$ cat config.mk
export PLATFORM = ihp-sg13g2
export DESIGN_NAME = arith_seq
export DESIGN_NICKNAME = d
export VERILOG_FILES = /design/src/rtl/arith_seq.sv
export SDC_FILE = /design/constraint.sdc
export NUM_CORES = 1
export LEC_CHECK = 0
export BUFFER_PORTS_ARGS = -buffer_cell sg13g2_buf_2
export CORE_MARGIN = 35
export CORE_UTILIZATION = 30
export DETAILED_ROUTE_END_ITERATION = 16
export REMOVE_ABC_BUFFERS = 1
export SYNTH_ARGS = -nofsm -noshare
export SYNTH_HDL_FRONTEND = slang
export SYNTH_SLANG_ARGS = --single-unit
$ cat constraint.sdc
create_clock -name clk -period 1.1 [get_ports clk]
set_input_delay 0.275 -clock clk [delete_from_list [all_inputs] [get_ports clk]]
set_output_delay 0.275 -clock clk [all_outputs]
set_load 0.005 [all_outputs]
$ cat src/rtl/arith_seq.sv
// Micro-operation sequencer for the 30-bit arithmetic unit: turns one command
// into a cycle-by-cycle train of one-hot unit strobes and reports completion.
module arith_seq #(
    parameter int CNT_W = 5
) (
    input  logic             clk,
    input  logic             reset,
    input  logic             cmd_valid,
    output logic             cmd_ready,
    input  logic [2:0]       cmd_op,
    input  logic [CNT_W-1:0] cmd_count,
    output logic             opnd_req,
    input  logic             opnd_ack,
    input  logic             reg_b0_to_ac,
    output logic             do_not_b_from_ac,
    output logic             do_sum_from_ac,
    output logic             do_and_from_ac,
    output logic             do_left_shift_b_from_ac,
    output logic             do_right_shift_bc_from_ac,
    output logic             do_move_c_to_a_from_ac,
    output logic             do_move_c_to_b_from_ac,
    output logic             do_move_b_to_c_from_ac,
    output logic             done,
    output logic             flag,
    output logic             err
);

    localparam logic [2:0] OP_ADD = 3'd0;
    localparam logic [2:0] OP_SUB = 3'd1;
    localparam logic [2:0] OP_AND = 3'd2;
    localparam logic [2:0] OP_SHL = 3'd3;
    localparam logic [2:0] OP_SHR = 3'd4;

    typedef enum logic [3:0] {
        S_IDLE,
        S_LOAD_A,
        S_FETCH,
        S_LOAD_B,
        S_NEG_B,
        S_SUM,
        S_AND,
        S_SHIFT,
        S_WB,
        S_DONE
    } state_t;

    state_t           state_q, state_d;
    logic [2:0]       op_q, op_d;
    logic [CNT_W-1:0] cnt_q, cnt_d;
    logic             flag_q, flag_d;
    logic             err_q, err_d;

    always_comb begin
        state_d = state_q;
        op_d    = op_q;
        cnt_d   = cnt_q;
        flag_d  = flag_q;
        err_d   = err_q;
        unique case (state_q)
            S_IDLE: begin
                if (cmd_valid) begin
                    op_d   = cmd_op;
                    cnt_d  = cmd_count;
                    flag_d = 1'b0;
                    err_d  = 1'b0;
                    case (cmd_op)
                        OP_ADD, OP_SUB, OP_AND: state_d = S_LOAD_A;
                        OP_SHL:                 state_d = S_LOAD_B;
                        OP_SHR:                 state_d = (cmd_count == '0) ? S_DONE : S_SHIFT;
                        default: begin
                            err_d   = 1'b1;
                            state_d = S_DONE;
                        end
                    endcase
                end
            end
            S_LOAD_A: state_d = S_FETCH;
            S_FETCH: begin
                if (opnd_ack) begin
                    state_d = (op_q == OP_AND) ? S_AND : S_LOAD_B;
                end
            end
            S_LOAD_B: begin
                if (op_q == OP_SUB) begin
                    state_d = S_NEG_B;
                end else if (op_q == OP_SHL) begin
                    state_d = (cnt_q == '0) ? S_WB : S_SHIFT;
                end else begin
                    state_d = S_SUM;
                end
            end
            S_NEG_B: state_d = S_SUM;
            S_SUM:   state_d = S_WB;
            S_AND:   state_d = S_DONE;
            S_SHIFT: begin
                cnt_d = cnt_q - CNT_W'(1);
                // B0 holds the bit pushed out by the previous left shift
                if (op_q == OP_SHL) begin
                    flag_d = flag_q | reg_b0_to_ac;
                end
                if (cnt_q == CNT_W'(1)) begin
                    state_d = (op_q == OP_SHL) ? S_WB : S_DONE;
                end
            end
            S_WB: begin
                if (op_q == OP_ADD) begin
                    flag_d = reg_b0_to_ac;
                end else if (op_q == OP_SUB) begin
                    flag_d = ~reg_b0_to_ac;
                end else begin
                    flag_d = flag_q | reg_b0_to_ac;
                end
                state_d = S_DONE;
            end
            S_DONE:  state_d = S_IDLE;
            default: state_d = S_IDLE;
        endcase
    end

    always_ff @(posedge clk) begin
        if (reset) begin
            state_q <= S_IDLE;
            op_q    <= '0;
            cnt_q   <= '0;
            flag_q  <= 1'b0;
            err_q   <= 1'b0;
        end else begin
            state_q <= state_d;
            op_q    <= op_d;
            cnt_q   <= cnt_d;
            flag_q  <= flag_d;
            err_q   <= err_d;
        end
    end

    // Strobes are a pure decode of the state; the unit acts on them at the edge.
    assign cmd_ready                 = (state_q == S_IDLE);
    assign opnd_req                  = (state_q == S_FETCH);
    assign do_move_c_to_a_from_ac    = (state_q == S_LOAD_A);
    assign do_move_c_to_b_from_ac    = (state_q == S_LOAD_B);
    assign do_not_b_from_ac          = (state_q == S_NEG_B);
    assign do_sum_from_ac            = (state_q == S_SUM);
    assign do_and_from_ac            = (state_q == S_AND);
    assign do_left_shift_b_from_ac   = (state_q == S_SHIFT) && (op_q == OP_SHL);
    assign do_right_shift_bc_from_ac = (state_q == S_SHIFT) && (op_q != OP_SHL);
    assign do_move_b_to_c_from_ac    = (state_q == S_WB);
    assign done                      = (state_q == S_DONE);
    assign flag                      = done & flag_q;
    assign err                       = done & err_q;

endmodule

# Yosys cells after proc, flatten, opt, wreduce, memory -nomap -nowiden
# Index checks and enable logic that the tools add are counted.
# Widths: inputs -> output; s select.
[op_classes]
reduce_logical = 16
muxes = 19
bitwise_logic = 4
eq_ne = 22
add_sub_neg = 1
[op_table]
columns = ["cell", "n"]
rows = [
  ["$pmux 4 s8", 1],
  ["$mux 4", 7],
  ["$eq 4x3->1 const B", 4],
  ["$eq 3x2->1 const B", 4],
  ["$pmux 4 s3", 1],
  ["$logic_not 5->1", 2],
  ["$pmux 5 s2", 1],
  ["$eq 4x2->1 const B", 2],
  ["$eq 4x4->1 const B", 2],
  ["$eq 3x1->1 const B", 2],
  ["$logic_not 3->1", 2],
  ["$mux 1", 6],
  ["$ne 2x2->1 const B", 3],
  ["$reduce_and 3->1", 2],
  ["$eq 5x1->1 const B", 1],
  ["$mux 5", 1],
  ["$reduce_or 5->1", 1],
  ["$sub 5x1->5 const B", 1],
  ["$eq 4x1->1 const B", 1],
  ["$logic_not 4->1", 1],
  ["$reduce_and 2->1", 2],
  ["$eq 3x3->1 const B", 1],
  ["$mux 3", 1],
  ["$ne 3x2->1 const B", 1],
  ["other kinds (10)", 12],
]
[word_totals]
ff_bits = 14
word_cells = 67
in_bits = 13

# Logic depth before layout (Yosys ltp)
# Gate-level depths: netlist (run 1).
[logic_depth]
depth_word = 5
depth_mapped = 7
ltp_nobuf = 5

# Least setup slack after synthesis (run 1)
# OpenSTA, ideal clock, no wires.
[synth_timing]
kind = "reg2reg"
from = "register state_q[2]"
to = "register err_q"
synth_period_minus_slack_ps = 937
arrival_time_ps = 813
setup_ps = 124
slack_ps = 163
required_time_ps = 976
path_buffers = 2
path_stages_with_launch = 8
path_cell_list = "dfrbpq_1 -> buf_8 -> or2_1 -> buf_4 -> nor2_2 -> nand2_2 -> or2_1 -> a21oi_2"
[synth_via]
elab_chain_len = 2
[synth_lines]
columns = ["item", "line_no", "source"]
rows = [
  ["start, declared", "47", "state_t state_q, state_d;"],
  ["start signal, assigned", "128", "state_q <= state_d;"],
  ["$logic_not 4->1", "n/a", ""],
  ["named net cmd_ready", "9", "output logic cmd_ready,"],
  ["$reduce_and 2->1 (no source line)", "n/a", ""],
  ["end signal, assigned", "132", "err_q <= err_d;"],
  ["end, declared", "51", "logic err_q, err_d;"],
]
# The timed path passes the listed nets, and every way through them passes these cells.
# A chain may end at the register's enable or synchronous reset.

# Final worst setup path (run 1)
[layout_timing]
from = "register state_q[3]"
to = "output do_left_shift_b_from_ac"
[layout_via]
elab_chain_len = 2
[layout_lines]
columns = ["item", "line_no", "source"]
rows = [
  ["$eq 4x3->1", "144", "assign do_left_shift_b_from_ac = (state_q == S_SHIFT) && (op_q == OP_SHL);"],
  ["$logic_and 1x1->1", "144", ""],
  ["end, declared", "18", "output logic do_left_shift_b_from_ac,"],
]
# No other way between the ends.

==> flow_metrics.tcl, run 1 <==
set metrics [dict create \
    antenna_found_initial 0 \
    period_needed_ns 1.11 \
    seq_area_frac_synth_pct 33.7 \
    yosysTopAreaCell "dfrbpq_1" \
    crit_fanout 4 \
    synth_warnings 1 \
    tightest_slew_ns 0.256 \
    final.period_utilization_pct 101 \
    drtIter0Drc 49 \
    num_vias 1228 \
    track_usage_pct 3.05 \
    vdd.ir_drop.worst_uv 4740 \
    cts_tree "built" \
    skew_ns 0.00669 \
    globalplace.congestion 0.511 \
    final_antenna_net_count 0 \
    wirelength_um 5350 \
    ys_seq_elements 14 \
    cp-start-kind "flip-flop" \
    row_count 21 \
    cts_root_buf "buf_4" \
    wl_per_cell_um 24.2 \
    area_growth_pct 34.5 \
    cts_max_path_buffers 2 \
    die_x_um 152 \
    yosys.cell_types.count 32 \
    hp-class "primary input to flip-flop" \
    nWellTaps 0 \
    use_metal4_pct 0 \
    yosys-top-cells-count "nor2_1, a21oi_1, dfrbpq_1" \
    grt_most_used_layer "Metal2" \
    io_buffers 25 \
    clkPwrFrac_pct 9.2 \
    grt_max_degree 9 \
    grt_util_metal3_pct 5.21 \
    synth_flop_cell "dfrbpq_1" \
    hp-start "reset" \
    utilization_pct 42.0 \
    drv_fanout 0 \
    netlist_area_sq_mm 0.00204 \
    final_area_sq_mm 0.00274 \
    maxCapViolations 0 \
    die_h_um 152 \
    path_class "flip-flop to output port" \
    final_max_slew_viol_count 0 \
    routed-wl-metal3_um 2420 \
    first_global_vias 1268 \
    cts.sinks 14 \
    rsz0062_at_grt "yes" \
    metal4_length_um 37 \
    post_dp_cell_area_sq_mm 0.00237 \
    p_seq_share_pct 40.8 \
    maxSlewHeadroom_pct 89.8 \
    drt-metal2-wl_um 2890 \
    drt-pass1-iter-count 4 \
    design_power_total_w 0.00234 \
    die_area_sq_mm 0.0232 \
    slowest_delay_ns 0.21 \
    drive_above_1_share_pct 37.6 \
    netlist_instances 148 \
    p_switching_w 0.000790 \
    max_freq_ghz 0.900 \
    numCtsBuffers 3 \
    crit_arrival_ns 0.84 \
    switching_share_pct 33.7 \
    grt_pass1_wl_um 8190 \
    leakage_nw 245 \
    reg2reg_to "cnt_q[0]$_SDFFE_PP0P_" \
    drc 0 \
    finalNetCount 236 \
    yosys-top-cells-area "dfrbpq_1, nor2_1, a21oi_1" \
    violations "setup timing" \
    slowest_stage "dfrbpq_2" \
    worstPathCellList "nand2b_2, or2_2, nor2_2, buf_2" \
    finalHoldWorstSlack_ns 0.268 \
    h-tree-depth 1 \
    r2r-start "state_q[0]$_SDFFE_PP0P_" \
    clk_pin_slew_ns 0.06 \
    p_comb_share_pct 50.0 \
    whs_path_depth 2 \
    reg2reg_setup_slack_ns 0.01 \
    r2r_cells 6 \
    grt-ovfl-total 0 \
    synth_top_area_share_pct 33.7 \
    clk_latency_ns 0.18 \
    synth_most_common_cell "nor2_1" \
    status "complete, but fails checks" \
    internal-power_w 0.00155 \
    diodes 0 \
    powerDensity_mw_per_mm2 856 \
    hpwl_um 4200 \
    viasPerCell 5.56 \
    cp-end-kind "output port" \
    worst-endpoint-required_ns 0.82 \
    start_util_pct 31.2 \
    hold_path_end "cnt_q[2]$_SDFFE_PP0P_" \
    finalWorstSetupSlack_ns -0.0110 \
    synth.avg_cell_area_sq_um 13.8 \
    final-hold-violation-count 0 \
    pin_count 26 \
    grt_use_metal2_pct 7.16 \
    core_sq_mm 0.00652 \
    setup_viol 1 \
]
==> what timing repair did <==
action | 4_1_cts | 5_1_grt
pin swaps | 14 | 22
setup buffers | 16 | 6
gates cloned | 0 | 0
hold buffers | 0 | 0
gates resized for setup | 18 | 23
setup endpoints to repair | 13 | 24
==> power groups by stage <==
stage | logic, W | registers [W] | clock network, W
final | 0.00117 | 0.000956 | 0.000217
after global routing | 0.00129 | 0.000966 | 0.000243
after CTS | 0.00104 | 0.000952 | 0.000225
after detailed placement | 0.000881 | 0.000961 | 0
after global placement | 0.000875 | 0.000956 | 0
after floorplan | 0.000530 | 0.000960 | 0
==> per-stage QoR <==
| step | instances | TNS (ns) | setup WS (ns) |
|---|---|---|---|
| 3_5_place_dp | 197 | -0.0528 | -0.0341 |
| 3_3_place_gp | 197 | -0.0121 | -0.0110 |
| 2_1_floorplan | 154 | 0 | 0.0969 |
| 6_report | 221 | -0.0110 | -0.0110 |
| 5_1_grt | 221 | -0.526 | -0.0514 |
| 4_1_cts | 216 | -0.0381 | -0.0143 |
==> cell families after synthesis <==
logic type                count (synthesis)  synth area share (%)
AOI/OAI and AO/OA                        37                  18.6
xor gates and xnor gates                  1                 0.713
buffers and inverters                    14                  7.84
DFF                                      14                  33.7
muxes                                     5                  4.46
other                                     1                 0.357
and+or+nand+nor                          76                  34.3
==> registers in the layout (all words and copies together), names as in the netlist <==
name,count
cnt_q,5
state_q,4
err_q,1
flag_q,1
op_q,3
==> routing by layer <==
layer | share of wire [%] | vias to the layer above
Metal5 | 0 | -
Metal4 | 0.69 | 0
Metal3 | 45 | 11
Metal2 | 54 | 561
Metal1 | - | 656
==> worst max-delay path by stage <==
stage	start	end	slack, ns	depth (start not counted)
6_report	state_q[3]$_SDFFE_PP0P_	do_left_shift_b_from_ac	-0.01	4
5_1_grt	state_q[0]$_SDFFE_PP0P_	cnt_q[1]$_SDFFE_PP0P_	-0.05	7
4_1_cts	state_q[0]$_SDFFE_PP0P_	cmd_ready	-0.01	4
3_5_place_dp	cmd_count[1]	state_q[2]$_SDFFE_PP0P_	-0.03	6
3_3_place_gp	cmd_count[2]	state_q[2]$_SDFFE_PP0P_	-0.01	6
2_1_floorplan	state_q[3]$_SDFFE_PP0P_	state_q[1]$_SDFFE_PP0P_	0.1	5
==> critical path, delay by kind of cell (launching register included) <==
| kind | cells | cell delay, ns |
|---|---|---|
| buffers and inverters | 1 | 0.09 |
| flip-flops | 1 | 0.21 |
| AND/OR/NAND/NOR | 3 | 0.36 |
==> cell usage in the layout (no fill, tap or decap), types with 2 or more instances in the layout <==
cell	netlist	final
nand3_1	4	4
nor3_2	1	4
a221oi_1	3	3
nand3b_1	3	3
buf_8	3	4
or2_1	4	2
a21oi_1	14	14
a21oi_2	3	3
nor2b_1	4	3
tiehi	1	14
dfrbpq_2	0	5
nand2b_1	2	2
and2_1	7	7
nor4_1	4	4
nand2_1	11	9
a22oi_1	2	2
nor2_2	2	10
buf_4	3	4
nand2_2	2	4
buf_2	0	39
inv_1	7	6
buf_1	1	20
dfrbpq_1	14	9
nor2_1	20	12
nor3_1	5	2
o21ai_1	13	13
mux2_1	5	5
or2_2	3	5
==> layout make-up <==
cell class	count	area, sq um
fill	439	3780
multi-input combinational	119	1250
sequential	14	695
timing repair buffer	64	608
tie	14	102
clock buffer	3	43.5
inverter	7	39.9
Power figures use the tool's default switching activity.
==> run 2: changes to the inputs <==
--- a/config.mk
+++ b/config.mk
@@ -5,6 +5,7 @@
 export SDC_FILE = /design/constraint.sdc
 export NUM_CORES = 1
 export LEC_CHECK = 0
+export ABC_AREA = 1
 export BUFFER_PORTS_ARGS = -buffer_cell sg13g2_buf_2
 export CORE_MARGIN = 35
 export CORE_UTILIZATION = 30
==> flow_metrics.tcl, run 2 <==
set metrics [dict create \
    setup_viol 0 \
    status "completed" \
    vdd.ir_drop.worst_uv 4320 \
    rsz0062_at_grt "yes" \
    crit_fanout 4 \
    final-hold-violation-count 0 \
    yosysTopAreaCell "dfrbpq_1" \
    die_h_um 149 \
    synth_flop_cell "dfrbpq_1" \
    cts_max_path_buffers 2 \
    wl_per_cell_um 21.3 \
    yosys-top-cells-area "dfrbpq_1, a21oi_1, nor2_1" \
    clk_latency_ns 0.18 \
    synth.avg_cell_area_sq_um 11.9 \
    globalplace.congestion 0.516 \
    area_growth_pct 27.7 \
    drc 0 \
    row_count 20 \
    grt_max_degree 9 \
    ys_seq_elements 14 \
    diodes 0 \
    finalSetupTns_ns 0 \
    viasPerCell 5.12 \
    drtIter0Drc 37 \
    numCtsBuffers 3 \
    drv_fanout 0 \
    io_buffers 25 \
    grt-ovfl-total 0 \
    clk_pin_slew_ns 0.05 \
    pre_cts_slack_ns 0.0747 \
    hpwl_um 3720 \
    path_class "flip-flop to output port" \
    hp-class "primary input to flip-flop" \
    pin_count 26 \
    track_usage_pct 2.59 \
    path_buf_inv 1 \
    cts_root_buf "buf_4" \
    synth_top_area_share_pct 37.0 \
    synth_warnings 1 \
    r2r-start "state_q[1]$_SDFFE_PP0P_" \
    final_antenna_net_count 0 \
    antenna_found_initial 0 \
    cts.sinks 14 \
    seq_area_frac_synth_pct 37.0 \
    largest_register "cnt_q" \
    largest_register_ffs 5 \
    skew_ns 0.000464 \
    final_max_slew_viol_count 0 \
    drt-pass1-iter-count 2 \
    final_area_sq_mm 0.00237 \
    worstPathCellList "nand2b_1, nor3_2, and2_1, buf_2" \
    hp-start "reset" \
    nFillCells 404 \
    die_area_sq_mm 0.0221 \
    netlist_instances 156 \
    worst-endpoint-required_ns 0.82 \
    cp-start-kind "flip-flop" \
    num_vias 1065 \
    whs_path_depth 2 \
    grt_pass1_wl_um 6360 \
    mostFrequentLayoutCells "buf_2, a21oi_1, nor2_1" \
    tightest_slew_ns 0.192 \
    yosys-top-cells-count "nor2_1, inv_1, a21oi_1" \
    maxCapViolations 0 \
    drive_above_1_share_pct 28.4 \
    post_dp_cell_area_sq_mm 0.00219 \
    finalNetCount 223 \
    reg2reg_to "flag_q$_SDFFE_PP0P_" \
    top_regs "cnt_q x5, state_q x4, op_q x3" \
    max_freq_ghz 0.925 \
    netlist_area_sq_mm 0.00185 \
    first_global_vias 1063 \
    core_sq_mm 0.00591 \
    powerDensity_mw_per_mm2 873 \
    design_power_total_w 0.00207 \
    slowest_stage "dfrbpq_2" \
    finalWorstSetupSlack_ns 0.0184 \
    reg2reg_setup_slack_ns 0.05 \
    utilization_pct 40.0 \
    maxSlewHeadroom_pct 92.3 \
    final_common_cell "buf_2" \
    cts_tree "built" \
    hold_path_end "err_q$_SDFFE_PP0P_" \
    nWellTaps 0 \
    yosys.cell_types.count 18 \
    cp-end-kind "output port" \
    leakage_nw 226 \
    crit_arrival_ns 0.81 \
    period_needed_ns 1.08 \
    start_util_pct 31.3 \
    die_x_um 149 \
    wirelength_um 4430 \
    slowest_delay_ns 0.21 \
    final.period_utilization_pct 98.3 \
    h-tree-depth 1 \
    synth_most_common_cell "nor2_1" \
    worst_path_dominant_cell_family "simple AND/OR/NAND/NOR gates" \
    r2r_cells 9 \
]
==> run 2: repair_timing <==
action / in CTS / in global routing
setup endpoints to repair: 9 / 19
hold buffers: 0 / 0
hold endpoints to repair: 0 / 0
gates resized for setup: 8 / 11
setup buffers: 4 / 5
pin swaps: 3 / 6
==> run 2: logic make-up (layout without fill, tap and decap cells) <==
family / after synthesis / after routing / share of synthesized area, %
AO/OA/AOI/OAI: 36 / 36 / 17.6
buffers and inverters: 25 / 64 / 7.83
flip-flops: 14 / 14 / 37.0
other: 1 / 14 / 0.391
AND/OR/NAND/NOR: 80 / 80 / 37.2
==> run 2: routing by layer <==
metal   vias to the layer above  routed length (um)  GRT usage [%]
Metal3                       10                2280           4.95
Metal1                      603                   -              -
Metal2                      452                2090           5.42
Metal4                        0                  49              0
Metal5                        -                   0              0
==> run 2: worst max path at each step <==
| stage | slack [ns] | cells after the start | endpoint | from |
|---|---|---|---|---|
| 2_1_floorplan | 0.18 | 8 | flag_q$_SDFFE_PP0P_ | state_q[2]$_SDFFE_PP0P_ |
| 3_3_place_gp | 0.09 | 4 | err | state_q[1]$_SDFFE_PP0P_ |
| 3_5_place_dp | 0.07 | 8 | flag_q$_SDFFE_PP0P_ | state_q[2]$_SDFFE_PP0P_ |
| 4_1_cts | -0.02 | 4 | err | state_q[1]$_SDFFE_PP0P_ |
| 5_1_grt | -0.04 | 4 | err | state_q[1]$_SDFFE_PP0P_ |
| 6_report | 0.02 | 4 | err | state_q[1]$_SDFFE_PP0P_ |
==> run 2: power by group <==
part	total, W	switching, W	internal [W]
combinational	0.000870	0.000532	0.000339
clock	0.000204	0.000103	0.000101
sequential	0.000994	0.0000888	0.000905
total	0.00207	0.000723	0.00134
==> run 2: through the flow <==
| stage | instances | hold slack, ns |
|---|---|---|
| 6_report | 208 | 0.269 |
| 5_1_grt | 208 | 0.276 |
| 4_1_cts | 203 | 0.266 |
| 3_5_place_dp | 196 | 0.303 |
| 3_3_place_gp | 196 | 0.305 |
| 2_1_floorplan | 169 | 0.275 |
==> run 2: final cells by class <==
class	instances	area, sq um	share of cell area [%]
inverters	25	152	6.44
repair buffers	36	323	13.6
multi-input cells	116	1050	44.4
flip-flops and latches	14	695	29.3
clock buffers	3	43.5	1.84
tie cells	14	102	4.29
